`src/rtl/audio_dac_serializer.sv`:
```
// Stereo sample FIFO feeding an I2S serializer; codec-mastered BCLK/LRCK are
// synchronised into clk and AUD_DACDAT is shifted MSB-first on BCLK falls.
module audio_dac_serializer #(
    parameter int unsigned DATA_WIDTH = 24,
    parameter int unsigned ADDR_WIDTH = 3
) (
    input  logic                  clk,
    input  logic                  reset_n,
    input  logic                  write,
    input  logic [DATA_WIDTH-1:0] writedata_left,
    input  logic [DATA_WIDTH-1:0] writedata_right,
    output logic                  write_ready,
    output logic [ADDR_WIDTH:0]   fifo_level,
    output logic                  underflow,
    input  logic                  AUD_BCLK,
    input  logic                  AUD_DACLRCK,
    output logic                  AUD_DACDAT
);

    localparam int unsigned DEPTH = 2**ADDR_WIDTH;
    localparam int unsigned CW    = $clog2(DATA_WIDTH + 2);

    localparam logic [ADDR_WIDTH:0]   FULL_LEVEL = (ADDR_WIDTH+1)'(DEPTH);
    localparam logic [ADDR_WIDTH:0]   LVL_ONE    = (ADDR_WIDTH+1)'(1);
    localparam logic [ADDR_WIDTH-1:0] PTR_ONE    = ADDR_WIDTH'(1);
    localparam logic [CW-1:0]         CNT_ONE    = CW'(1);
    localparam logic [CW-1:0]         CNT_LAST   = CW'(DATA_WIDTH);
    localparam logic [CW-1:0]         CNT_SAT    = CW'(DATA_WIDTH + 1);

    typedef enum logic [1:0] {
        S_IDLE,
        S_LEFT,
        S_RIGHT
    } state_t;

    state_t                  state_q, state_d;
    logic [2:0]              bclk_sync_q;
    logic [2:0]              lrck_sync_q;
    logic [2*DATA_WIDTH-1:0] mem_q [DEPTH];
    logic [ADDR_WIDTH-1:0]   wr_ptr_q, rd_ptr_q;
    logic [ADDR_WIDTH:0]     level_q, level_d;
    logic [CW-1:0]           cnt_q, cnt_d;
    logic [DATA_WIDTH-1:0]   left_sr_q, left_sr_d;
    logic [DATA_WIDTH-1:0]   right_sr_q, right_sr_d;
    logic                    dacdat_q, dacdat_d;
    logic                    underflow_q, underflow_d;
    logic                    push, pop;
    logic                    bclk_fall, lrck_fall, lrck_rise;

    // [0],[1] are the two synchroniser stages; [2] is the previous synced value.
    assign bclk_fall = bclk_sync_q[2] & ~bclk_sync_q[1];
    assign lrck_fall = lrck_sync_q[2] & ~lrck_sync_q[1];
    assign lrck_rise = ~lrck_sync_q[2] & lrck_sync_q[1];

    assign write_ready = (level_q != FULL_LEVEL);
    assign push        = write && write_ready;
    assign fifo_level  = level_q;
    assign underflow   = underflow_q;
    assign AUD_DACDAT  = dacdat_q;

    always_comb begin
        level_d = level_q;
        if (push && !pop) begin
            level_d = level_q + LVL_ONE;
        end else if (!push && pop) begin
            level_d = level_q - LVL_ONE;
        end
    end

    always_comb begin
        state_d     = state_q;
        cnt_d       = cnt_q;
        left_sr_d   = left_sr_q;
        right_sr_d  = right_sr_q;
        dacdat_d    = dacdat_q;
        underflow_d = 1'b0;
        pop         = 1'b0;
        // LRCK edges take priority over a coincident BCLK fall: 1-bit I2S delay slot.
        if (lrck_fall) begin
            state_d  = S_LEFT;
            cnt_d    = '0;
            dacdat_d = 1'b0;
            if (level_q != '0) begin
                pop        = 1'b1;
                left_sr_d  = mem_q[rd_ptr_q][2*DATA_WIDTH-1:DATA_WIDTH];
                right_sr_d = mem_q[rd_ptr_q][DATA_WIDTH-1:0];
            end else begin
                left_sr_d   = '0;
                right_sr_d  = '0;
                underflow_d = 1'b1;
            end
        end else if (lrck_rise) begin
            cnt_d    = '0;
            dacdat_d = 1'b0;
            if (state_q != S_IDLE) begin
                state_d = S_RIGHT;
            end
        end else if (bclk_fall && state_q != S_IDLE) begin
            if (cnt_q < CNT_LAST) begin
                cnt_d = cnt_q + CNT_ONE;
                if (state_q == S_LEFT) begin
                    dacdat_d  = left_sr_q[DATA_WIDTH-1];
                    left_sr_d = {left_sr_q[DATA_WIDTH-2:0], 1'b0};
                end else begin
                    dacdat_d   = right_sr_q[DATA_WIDTH-1];
                    right_sr_d = {right_sr_q[DATA_WIDTH-2:0], 1'b0};
                end
            end else begin
                cnt_d    = CNT_SAT;
                dacdat_d = 1'b0;
            end
        end
    end

    always_ff @(posedge clk) begin
        if (push) begin
            mem_q[wr_ptr_q] <= {writedata_left, writedata_right};
        end
    end

    always_ff @(posedge clk or negedge reset_n) begin
        if (!reset_n) begin
            state_q     <= S_IDLE;
            bclk_sync_q <= '0;
            lrck_sync_q <= '0;
            wr_ptr_q    <= '0;
            rd_ptr_q    <= '0;
            level_q     <= '0;
            cnt_q       <= '0;
            left_sr_q   <= '0;
            right_sr_q  <= '0;
            dacdat_q    <= 1'b0;
            underflow_q <= 1'b0;
        end else begin
            state_q     <= state_d;
            bclk_sync_q <= {bclk_sync_q[1:0], AUD_BCLK};
            lrck_sync_q <= {lrck_sync_q[1:0], AUD_DACLRCK};
            if (push) begin
                wr_ptr_q <= wr_ptr_q + PTR_ONE;
            end
            if (pop) begin
                rd_ptr_q <= rd_ptr_q + PTR_ONE;
            end
            level_q     <= level_d;
            cnt_q       <= cnt_d;
            left_sr_q   <= left_sr_d;
            right_sr_q  <= right_sr_d;
            dacdat_q    <= dacdat_d;
            underflow_q <= underflow_d;
        end
    end

endmodule
```
`config.mk`:
```
export PLATFORM = asap7
export DESIGN_NAME = audio_dac_serializer
export DESIGN_NICKNAME = d
export VERILOG_FILES = /design/src/rtl/audio_dac_serializer.sv
export SDC_FILE = /design/constraint.sdc
export NUM_CORES = 1
export LEC_CHECK = 0
export BUFFER_PORTS_ARGS = -buffer_cell BUFx2_ASAP7_75t_R
export CAP_MARGIN = 20
export CORE_MARGIN = 0.5
export CORE_UTILIZATION = 60
export CORNER = BC
export CTS_CLUSTER_DIAMETER = 5
export CTS_CLUSTER_SIZE = 28
export DETAILED_ROUTE_END_ITERATION = 12
export MAX_ROUTING_LAYER = M5
export PLACE_DENSITY = 0.8
export SLEW_MARGIN = 15
export SYNTH_ARGS = -nofsm -noshare
export SYNTH_HDL_FRONTEND = slang
export SYNTH_SLANG_ARGS = --single-unit
```
`constraint.sdc`:
```
# times in ps, capacitances in fF
create_clock -name clk -period 480 [get_ports clk]
set_input_delay 120 -clock clk [delete_from_list [all_inputs] [get_ports clk]]
set_output_delay 120 -clock clk [all_outputs]
set_load 1 [all_outputs]
```
; Word-level counts from Yosys, hierarchy flattened
; Memories as Yosys holds them, arrays and structs flattened.
; Index checks and enable logic that the tools add are counted.
[word_totals]
ramBits = 384
out_inout_bits = 7
register_bits = 73
rom_bits = 0
memories = 1
latchBits = 0
elab_cells = 78
inputBits = 53
[classes]
div = 0
shifts = 0
order_cmp = 1
multipliers = 0
add_sub_neg = 5
reduce_logical = 18
bitwise = 6
n_eq_ne = 4
n_mux = 32
[mem_list]
columns = name, depth, word_bits, read_ports, rd_clocked_by_memory_dff, wr, line_no
row1 = mem_q, 8, 48, 1, 0, 1, 39  ; logic [2*DATA_WIDTH-1:0] mem_q [DEPTH];
[op_table]
columns = op, n
row1 = 24-bit two-way mux, 12
row2 = 5-bit two-way mux, 4
row3 = 2-bit nonzero test, 7
row4 = 1-bit two-way mux, 11
row5 = 4-bit two-way mux, 2
row6 = 4-bit AND reduction, 2
row7 = 3-bit by 1-bit adder with 3-bit output (second input constant), 2
row8 = 2-bit two-way mux, 3
row9 = 5-bit by 1-bit adder with 5-bit output (second input constant), 1
row10 = 5-bit less-than comparator (second input constant), 1
row11 = 4-bit by 1-bit adder with 4-bit output (second input constant), 1
row12 = 1-bit logical AND, 4
row13 = 2-bit != test (second input constant), 2
row14 = 4-bit != test (second input constant), 1
row15 = 4-bit nonzero test, 1
row16 = 4-bit by 1-bit subtractor with 4-bit output (second input constant), 1
row17 = 1-bit AND, 3
row18 = 1-bit inverter, 3
row19 = 3-bit nonzero test, 1
row20 = 2-bit by 1-bit == test with 1-bit output (second input constant), 1
row21 = 1-bit logical NOT, 2
row22 = 2-bit AND reduction, 1

; Longest topological paths before layout
; Gate-level depths: netlist of the first run.
[depth]
word_depth = 6
depth_mapped = 10
depth_no_buf = 8

; Worst setup path after synthesis of the first run
; OpenSTA, ideal clock, no wires.
[synth_path]
kind = input to register
from = in write
to = reg level_q[2], in the netlist fifo_level[2]
cell_stages = 7
arrival_time_ps = 237.6
path_buffers = 0
path_slack_ps = 227.8
required_time_ps = 465.3
setup_time_ps = 14.7
cell_sequence = OA21x2 NAND2x2 FAx1 INVx1 OR3x1 OA21x2 XNOR2x2
[synth_via]
elab_chain_cells = 4
word_cells_on_any_way = 6
classes_between = mux (1) / reduce/logical (5)
[synth_lines]
columns = item, line_no
row1 = from (decl), 9  ; input logic write,
row2 = 1-bit logical AND (*), 56  ; assign push = write && write_ready;
row3 = 1-bit logical NOT, 65  ; end else if (!push && pop) begin
row4 = 1-bit logical AND, 65
row5 = 2-bit nonzero test (no source line), -
row6 = to (signal assigned), 144  ; level_q <= level_d;
row7 = to (decl), 41  ; logic [ADDR_WIDTH:0] level_q, level_d;
; Mark *: on every way between the ends. The rest lies on a longest branch, timed or not.
; A chain may end at the register's enable or synchronous reset.

; Worst setup path in the final report of the first run
[layout_path]
from = reg rd_ptr_q[0]
to = reg right_sr_q[22]
[layout_via]
elab_chain_cells = 3
[layout_lines]
columns = item, line_no
row1 = from (decl), 40  ; logic [ADDR_WIDTH-1:0] wr_ptr_q, rd_ptr_q;
row2 = from (signal assigned), 142  ; rd_ptr_q <= rd_ptr_q + PTR_ONE;
row3 = memory read 8 x 48 bit, -
row4 = 24-bit two-way mux, 83  ; if (level_q != '0) begin
row5 = 24-bit two-way mux, 79  ; if (lrck_fall) begin
row6 = to (signal assigned), 147  ; right_sr_q <= right_sr_d;
row7 = to (decl), 44  ; logic [DATA_WIDTH-1:0] right_sr_q, right_sr_d;
; No other way between the ends.

==> results of run 1 <==
## cells by family after synthesis
family,count (synthesis),synth area share
simple gates,691,0.1970
buf+inv,298,0.08108
compound gates,810,0.2643
flops,457,0.4515
other cells,1,0.0001414
fa+ha+maj,5,0.002357
xor+xnor,7,0.003630
## layer usage
layer / vias up / GRT usage / part of all wire
M2: 11060 / 0.3176 / 0.39
M6: 0 / - / 0
M4: 130 / 0.02311 / 0.11
M3: 1261 / 0.2529 / 0.48
M5: 0 / 0.02499 / 0.021
M7: - / - / 0
M1: 7635 / - / -
## worst max path at each step
stage / start / to / slack (ps) / cells past startpoint
2_1_floorplan: write / fifo_level[2] / 228 / 7
3_3_place_gp: write / mem_q[5][24] / 119 / 6
3_5_place_dp: write / mem_q[5][17] / 116 / 6
4_1_cts: rd_ptr_q[0] / right_sr_q[22] / 120 / 6
5_1_grt: rd_ptr_q[0] / right_sr_q[22] / 104 / 6
6_report: rd_ptr_q[0] / right_sr_q[22] / 104 / 6
## Yosys cell counts, drive strengths merged (22+ instances only)
library cell	instances	area share
AND3	34	0.0096
NAND2	135	0.039
OR2	22	0.0062
INV	116	0.017
DFFASRHQN	73	0.089
OR3	33	0.0093
OA211	110	0.041
OA21	99	0.033
AOI22	23	0.011
OAI21	50	0.019
AND2	118	0.033
NOR2	339	0.096
AO21	498	0.15
AO221	23	0.011
DFFHQN	384	0.36
BUF	182	0.065
## power breakdown
part | total (W) | internal, W | switching, W
clock network | 0.00209 | 0.00133 | 0.000766
logic | 0.00332 | 0.00187 | 0.00145
registers | 0.00326 | 0.00271 | 0.000549
total | 0.00867 | 0.00591 | 0.00276
## per-stage QoR
step | setup WS, ps | hold slack (ps) | std cells | power (W) | area, µm²
after CTS | 120.4 | 32.28 | 2515 | 0.008649 | 332.3
after global routing | 103.8 | 33.98 | 2515 | 0.008903 | 332.3
after detailed placement | 116.0 | 31.61 | 2415 | 0.006564 | 305.1
final | 103.8 | 32.44 | 2515 | 0.008671 | 332.3
after global placement | 119.2 | 32.19 | 2415 | 0.006520 | 305.1
after floorplan | 227.8 | 30.83 | 2341 | 0.006367 | 312.4
## sequential cells by signal, indices dropped and copies added, names as in the netlist
name and cells:
AUD_DACDAT 1, bclk_sync_q 3, cnt_q 5, fifo_level 4, left_sr_q 24, lrck_sync_q 3, mem_q 384, rd_ptr_q 3
right_sr_q 24, state_q 2, underflow 1, wr_ptr_q 3
## area by class of cell
cell class	count	area (µm²)	share of cell area
flip-flops and latches	457	139.6	0.4202
repair buffers	90	7.713	0.02321
inverters	116	5.132	0.01544
multi-input cells	1513	144.6	0.4352
tie cells	73	3.193	0.009609
well taps	166	4.841	0.01457
clock inverters	31	5.992	0.01803
clock buffers	69	21.17	0.06371
==> reports/results.tsv, run 1 <==
stage	metric	value	unit
final_layout	final_common_cell	DFFHQNx1	
detailed_routing	vias	20080	
final_layout	nFillCells	2440	
clocking	clk_latency	78	ps
setup_path	r2r_end	right_sr_q[22]	
synthesis	avgSynthCellArea	0.1363	µm²
detailed_routing	avgViaCountPerCell	7.986	
detailed_routing	ant_nets	0	
setup_path	crit_fanout	50	
synthesis	synthFlopType	DFFHQNx1	
global_routing	grt_pass1_vias	18160	
floorplan	dieHeight	23.70	µm
detailed_routing	dr_wl_m3	2835	µm
timing	skew	8.511	ps
floorplan	start_util	0.6100	
setup_path	worst-r2r-cell-count	6	
power	vdd_drop_max	0.009934	V
synthesis	ys_ff_latch	457	
synthesis	async_reset_ff_frac	0.1597	
final_layout	drive_gt1_frac	0.2908	
global_routing	grt_max_degree	108	
clocking	htree_levels	2	
floorplan	core-area	507.0	µm²
timing	final-max-slew-violation-count	0	
floorplan	rows	83	
synthesis	ys_types	36	
setup_path	r2r-start	rd_ptr_q[0]	
setup_path	crit_top_cell	AO21x1	
timing	fin_tns_setup	0	ps
final_layout	antenna_cells	0	
clocking	cts_setup_buffers	0	
setup_path	required	536	ps
clocking	cts_buffers	53	
power	pwr_density_cell	26090	nW/µm²
detailed_routing	first_pass_iters	4	
placement	port_buffers	59	
setup_path	worstSetupPathType	reg2reg	
floorplan	die_area	561.9	µm²
clocking	clockBufferDepth	3	
timing	slew_headroom	0.3277	
placement	place_congestion	0.5866	
hold_path	hold_start	lrck_sync_q[0]	
timing	tightest_slew	215.1	ps
hold_path	holdPathEnd	lrck_sync_q[1]	
run_status	status	finished clean	
final_layout	area_delta_synth_final	7.443	%
floorplan	die_w	23.70	µm
global_routing	grt-ovfl-total	0	
clocking	cts-root-buf	BUFx8	
timing	fin_crit_sh	0.7837	
final_layout	nets	2358	
clocking	tritoncts	built	
clocking	hold_buffers	0	
setup_path	crit_buf_inv	2	
global_routing	grt_pass1_wl	9275	µm
flow_run	max_cap_viol_count	0	
detailed_routing	routed_wl	5900	µm
setup_path	max_stage_delay	99	ps
timing	period_minus_slack	376.2	ps
final_layout	fin_util	0.6554	
setup_path	critPathArrivalTime	433	ps
setup_path	crit_path_cell_trace	INVx2 -> BUFx3 -> AO21x1 -> AO221x1 -> AO21x1 -> AOI22x1	
placement	dp_hpwl	3341	µm
floorplan	io_pins	60	
setup_path	critPathTopFamily	buffers and inverters	
synthesis	yosysWarnings	1	
final_layout	layout_common_cells	DFFHQNx1 (384), AO21x1 (379), NOR2x1 (339)	
hold_path	min_path_type	reg2reg	
clocking	path_clk_slew	11	ps
detailed_routing	drtIter0Drc	530	
power	leakagePower	198.9	nW
timing	finalSetupViolCount	0	
setup_path	cp-start-kind	flop	
synthesis	ys_seq_area_frac	0.4515	
clocking	cts-resized-gates	0	
detailed_routing	avgRoutedWirePerCell	2.346	µm
hold_path	hold_path_depth	1	
setup_path	crit_path_top_delay_cell	DFFASRHQNx1	
synthesis	synth_cells	2269	
setup_path	r2r_slack	104	ps
timing	fmax	2658	MHz
detailed_routing	wirelength_m2	2286	µm
global_routing	grt_usage	0.1645	
setup_path	endpoint_kind	flop	
detailed_routing	post-route-drc-count	0	
timing	hold_viol	0	
timing	rsz0062_at_grt	false	
detailed_routing	m4_length	654	µm
clocking	clock-sinks	457	
synthesis	synthesis.area	309.3	µm²
Power figures use the tool's default switching activity.
==> run 2: changes to the inputs <==
Settings changed: CORE_UTILIZATION 60 to 56, PLACE_DENSITY 0.8 to 0.79.
Clock period 480 ps to 325 ps, I/O delays scaled along.
==> run 2 against run 1 <==
Non-clock buffer count rose by 13. Critical path depth stayed put. Largest power group unchanged. Core utilization down 4.1 points. Critical path type unchanged. First-iteration DRC count fell by 13%. Register-to-register slack got worse by 81 ps. Worst setup slack got worse by 81 ps. Global-route usage down 1.1 points. Sequential share of layout area fell by 0.23 points.
==> reports/results.tsv, run 2 (synthesis results as in run 1) <==
stage	metric	value	unit	change
run_status	status	finished clean		
final_layout	largest_reg_flops	384		unchanged
placement	dp_hpwl	3381	µm	+1.2%
placement	place_congestion	0.5929		+1.1%
floorplan	die_w	24.50	µm	+3.4%
setup_path	critPathArrivalTime	360	ps	-73 ps
clocking	cts-root-buf	BUFx8		
setup_path	crit_path_cell_trace	BUFx24 -> AND2x2 -> AO21x1 -> OAI21x1 -> OA211x2 -> OA21x2		
final_layout	drive_gt1_frac	0.2969		+0.006113
placement	place_ws	57.23	ps	-58.74 ps
timing	slew_headroom	0.2499		-0.07774
placement	place_area	306.9	µm²	+0.58%
setup_path	critPathTopFamily	compound AO/OA/AOI/OAI gates		
timing	fin_tns_setup	0	ps	unchanged
power	leakagePower	200.9	nW	+1.0%
floorplan	die_area	600.3	µm²	+6.8%
detailed_routing	avgRoutedWirePerCell	2.311	µm	-1.5%
timing	skew	12.28	ps	+3.771 ps
setup_path	crit_buf_inv	1		-1
setup_path	r2r_slack	22	ps	-81 ps
final_layout	antenna_cells	0		unchanged
setup_path	r2r-start	rd_ptr_q[0]		
clocking	cts_buffers	56		+5.7%
detailed_routing	drtIter0Drc	461		-13%
global_routing	grt_max_degree	189		+75%
floorplan	core-area	544.2	µm²	+7.3%
hold_path	holdPathEnd	lrck_sync_q[0]		
final_layout	layout_common_cells	DFFHQNx1 (384), AO21x1 (379), NOR2x1 (339)		
global_routing	grt_pass1_wl	9217	µm	-0.63%
setup_path	endpoint_kind	flop		
setup_path	cp-start-kind	flop		
final_layout	reg_top3	mem_q (384), left_sr_q (24), right_sr_q (24)		
clocking	cts-resized-gates	0		unchanged
global_routing	grt-ovfl-total	0		unchanged
setup_path	crit_path_top_delay_cell	DFFASRHQNx1		
detailed_routing	vias	19890		-0.99%
setup_path	r2r_end	left_sr_q[15]		
setup_path	crit_fanout	188		+280%
detailed_routing	routed_wl	5869	µm	-0.53%
timing	rsz0062_at_grt	false		
setup_path	worstSetupPathType	reg2reg		
setup_path	setup.worst_path.start	rd_ptr_q[0]		
timing	worst_slack	22.43	ps	-81.37 ps
timing	period_minus_slack	302.6	ps	-73.63 ps
final_layout	area_delta_synth_final	8.042	%	
final_layout	nets	2374		+0.68%
timing	finalSetupViolCount	0		unchanged
power	pwr_density_cell	38400	nW/µm²	+47%
detailed_routing	post-route-drc-count	0		unchanged
hold_path	hold_path_depth	2		+1
timing	fin_crit_sh	0.9310		+0.1472
floorplan	rows	86		+3.6%
global_routing	grt_pass1_vias	17900		-1.5%
clocking	htree_levels	2		unchanged
floorplan	start_util	0.5683		-0.04162
global_routing	grt_usage	0.1538		-0.01071
timing	hold_viol	0		unchanged
final_layout	final_area	334.2	µm²	+0.56%
setup_path	worst-r2r-cell-count	6		unchanged
final_layout	regMostFlops	mem_q		
hold_path	hold_start	AUD_DACLRCK		
final_layout	final_common_cell	DFFHQNx1		
detailed_routing	avgViaCountPerCell	7.829		-2.0%
clocking	tritoncts	built		
setup_path	cp.depth	6		unchanged
power	vdd_drop_max	0.01336	V	+35%
clocking	cts_setup_buffers	0		unchanged
flow_run	max_cap_viol_count	0		unchanged
detailed_routing	ant_nets	0		unchanged
clocking	path_clk_slew	10	ps	about the same
timing	final-max-slew-violation-count	0		unchanged
clocking	clockBufferDepth	3		unchanged
placement	port_buffers	59		unchanged
floorplan	io_pins	60		unchanged
setup_path	max_stage_delay	57	ps	-43 ps
hold_path	min_path_type	in2reg		
floorplan	dieHeight	24.50	µm	+3.4%
timing	tightest_slew	240.0	ps	+24.88 ps
clocking	clock-sinks	457		unchanged
detailed_routing	first_pass_iters	4		unchanged
setup_path	required	382	ps	-154 ps
clocking	clk_latency	80	ps	+2 ps
timing	fmax	3305	MHz	+24%
run 2: changes by cell type in the layout (fill, tap and decap cells not counted), sizes merged:
cell,change
CKINVDC,-2
INV,-3
BUF,+24
run 2: area by class of cell:
| type | instances | area, µm² |
|---|---|---|
| Multi-Input combinational cell | 1513 | 144.6 |
| Clock inverter | 26 | 4.695 |
| Clock buffer | 80 | 22.39 |
| Sequential cell | 457 | 139.6 |
| Tie cell | 73 | 3.193 |
| Timing Repair Buffer | 103 | 9.462 |
| Tap cell | 172 | 5.016 |
| Fill cell | 2573 | 210.0 |
| Inverter | 116 | 5.132 |
run 2: worst max-delay path by stage:
stage	to	slack, ps
5_1_grt	left_sr_q[12]	31
6_report	left_sr_q[15]	22
3_3_place_gp	mem_q[1][8]	56
2_1_floorplan	fifo_level[2]	100
4_1_cts	write_ready	48
3_5_place_dp	mem_q[1][12]	57
run 2: metal layers:
layer | wire length [µm] | global-route usage
M7 | 0 | -
M6 | 0 | -
M5 | 141 | 0.02166
M4 | 624 | 0.02293
M3 | 2814 | 0.2369
M2 | 2288 | 0.2955
run 2: per-stage QoR:
stage	hold WS (ps)	util	total power [W]	cells
floorplan	30.83	-	0.009404	2341
global placement	31.54	0.5640	0.009632	2432
detailed placement	32.95	0.5640	0.009690	2432
CTS	0.5434	0.6138	0.01280	2538
global route	11.74	0.6141	0.01318	2540
finish	15.82	0.6141	0.01283	2540
run 2: power breakdown:
group / total (W) / internal, W / switching, W
Clock: 0.00311 / 0.00202 / 0.00109
Combinational: 0.00492 / 0.00277 / 0.00215
Sequential: 0.00480 / 0.00401 / 0.000792
run 2: repair_timing:
item | 4_1_cts | 5_1_grt
hold buffers | 0 | 2
endpoints found under the setup margin | 0 | 0
hold endpoints to repair | 0 | 2
==> run 3: changes to the inputs <==
Settings changed: GPL_TIMING_DRIVEN set to 0.
==> run 3 against run 2 <==
Largest power group unchanged. Die area stayed put. Worst hold slack worse by 6.4 ps. Sequential power hardly changed. Wire length is 25% higher. Clock skew is 3.0 ps lower. Critical endpoint is now write_ready. Non-clock buffer count is 142 higher. First-iteration DRC count is 27% higher. Count of clock-buffer cells in the layout is 11 lower. Highest routed layer unchanged. Critical path depth is 3 lower. Sequential share of layout area is 1.6 points lower. Via count is 8.1% higher. Register-to-register slack better by 53 ps.
==> reports/results.tsv, run 3 (synthesis results as in run 1) <==
stage	metric	value	unit	change
power	vdd_drop_max	0.01062	V	-21%
timing	fmax	3660	MHz	+11%
setup_path	crit_fanout	6		-97%
clocking	path_clk_slew	10	ps	about the same
floorplan	core-area	544.2	µm²	unchanged
final_layout	layout_common_cells	DFFHQNx1 (384), AO21x1 (379), NOR2x1 (339)		
final_layout	antenna_cells	0		unchanged
floorplan	die_area	600.3	µm²	unchanged
clocking	cts-resized-gates	0		unchanged
global_routing	grt_use_m2	0.3557		+0.06020
final_layout	final_area	347.7	µm²	+4.0%
global_routing	gr-usage-m4	0.04410		+0.02117
timing	final-max-slew-violation-count	0		unchanged
timing	worst_slack	51.77	ps	+29.33 ps
detailed_routing	avgRoutedWirePerCell	2.751	µm	+19%
detailed_routing	m4_length	1021	µm	+64%
final_layout	drive_gt1_frac	0.3316		+0.03473
global_routing	m3_usage	0.3008		+0.06396
setup_path	cp-start-kind	flop		
power	pwr_density_cell	37570	nW/µm²	-2.2%
final_layout	area.sequential	139.6	µm²	unchanged
timing	rsz0062_at_grt	false		
global_routing	grt_pass1_wl	10960	µm	+19%
clocking	tritoncts	built		
global_routing	grt-ovfl-total	0		unchanged
setup_path	endpoint_kind	primary output		
final_layout	nFillCells	2599		+1.0%
detailed_routing	vias	21500		+8.1%
placement	port_buffers	59		unchanged
final_layout	multi_input_area	144.5	µm²	about the same
timing	fin_tns_setup	0	ps	unchanged
final_layout	regMostFlops	mem_q		
clocking	cts-root-buf	BUFx8		
floorplan	die_w	24.50	µm	unchanged
global_routing	grt-busiest-layer	M2		
floorplan	io_pins	60		unchanged
global_routing	grt_pass1_vias	19300		+7.8%
timing	skew	9.237	ps	-3.045 ps
global_routing	grt_max_degree	35		-81%
final_layout	largest_reg_flops	384		unchanged
detailed_routing	wirelength_m2	2635	µm	+15%
detailed_routing	routed_wl	7360	µm	+25%
run_status	status	finished clean		
hold_path	min_path_type	in2async		
timing	tightest_slew	72.80	ps	-167.2 ps
setup_path	crit_buf_inv	1		unchanged
flow_run	max_cap_viol_count	0		unchanged
detailed_routing	first_pass_iters	5		+1
placement	dp_hpwl	4996	µm	+48%
clocking	clockBufferDepth	3		unchanged
floorplan	rows	86		unchanged
clocking	clock-sinks	457		unchanged
floorplan	start_util	0.5683		unchanged
floorplan	dieHeight	24.50	µm	unchanged
detailed_routing	post-route-drc-count	0		unchanged
setup_path	required	244	ps	-139 ps
final_layout	final_common_cell	DFFHQNx1		
clocking	htree_levels	2		unchanged
placement	place_ws	71.02	ps	+13.79 ps
setup_path	critPathTopFamily	flip-flops		
detailed_routing	avgViaCountPerCell	8.036		+2.6%
detailed_routing	ant_nets	0		unchanged
setup_path	crit_path_cell_trace	NAND3x2 -> OR2x2 -> BUFx2		
timing	hold_viol	0		unchanged
final_layout	reg_top3	mem_q (384), left_sr_q (24), right_sr_q (24)		
final_layout	nets	2513		+5.9%
final_layout	area_delta_synth_final	12.42	%	
detailed_routing	drtIter0Drc	584		+27%
clocking	clk_latency	79	ps	about the same
timing	fin_crit_sh	0.8407		-0.09025
timing	finalSetupViolCount	0		unchanged
placement	place_area	322.4	µm²	+5.0%
setup_path	crit_path_top_delay_cell	DFFASRHQNx1		
clocking	cts_buffers	53		-5.4%
timing	slew_headroom	0.7725		+0.5226
setup_path	critPathArrivalTime	192	ps	-168 ps
power	leakagePower	214.6	nW	+6.8%
global_routing	grt_usage	0.1932		+0.03941
detailed_routing	dr_wl_m3	3537	µm	+26%
setup_path	max_stage_delay	60	ps	+3 ps
placement	place_congestion	0.6573		+11%
setup_path	worstSetupPathType	reg2out		
timing	period_minus_slack	273.2	ps	-29.33 ps
[run 3: where the power goes]
| group | internal (W) | switching, W |
|---|---|---|
| registers | 0.00401 | 0.000771 |
| clock network | 0.00183 | 0.00109 |
| logic | 0.00293 | 0.00243 |
[run 3: cell type report]
cell class | instances | share of cell area
buffer | 182 | 0.05741
clock inverter | 30 | 0.01497
clock buffer | 69 | 0.05737
tap | 172 | 0.01443
sequential | 457 | 0.4016
multi-input combinational | 1513 | 0.4157
inverter | 116 | 0.01472
tie | 73 | 0.009184
timing repair buffer | 63 | 0.01463
[run 3: metrics by stage]
stage	hold WS [ps]	instances	util	power (W)
detailed placement	32.90	2574	0.5924	0.01012
finish	9.452	2675	0.6389	0.01306
floorplan	30.83	2341	-	0.009404
global route	7.307	2675	0.6389	0.01338
CTS	1.108	2673	0.6387	0.01301
global placement	31.62	2572	0.5913	0.01004
[run 3: timing repair]
item                      CTS  global route
hold buffers                0             2
setup buffers               0             0
hold endpoints to repair    0             2
[run 3: layer usage]
metal  vias up  part of all wire
M7           -                 0
M5           0             0.022
M6           0                 0
M4         135              0.14
M1        7944                 -
M2       11830              0.36
M3        1590              0.48
[run 3: path summary, 6_finish.rpt]
path                                start             end  slack (ps)  cells after the start
setup / recovery            fifo_level[1]     write_ready          52                      3
max in group asynchronous         reset_n   left_sr_q[16]         233                      3
hold / removal                    reset_n  right_sr_q[12]           9                      1
setup reg to reg              rd_ptr_q[1]   left_sr_q[12]          76                      6
min in group clk                 AUD_BCLK  bclk_sync_q[0]          15                      2
hold reg to reg            bclk_sync_q[0]  bclk_sync_q[1]          33                      1
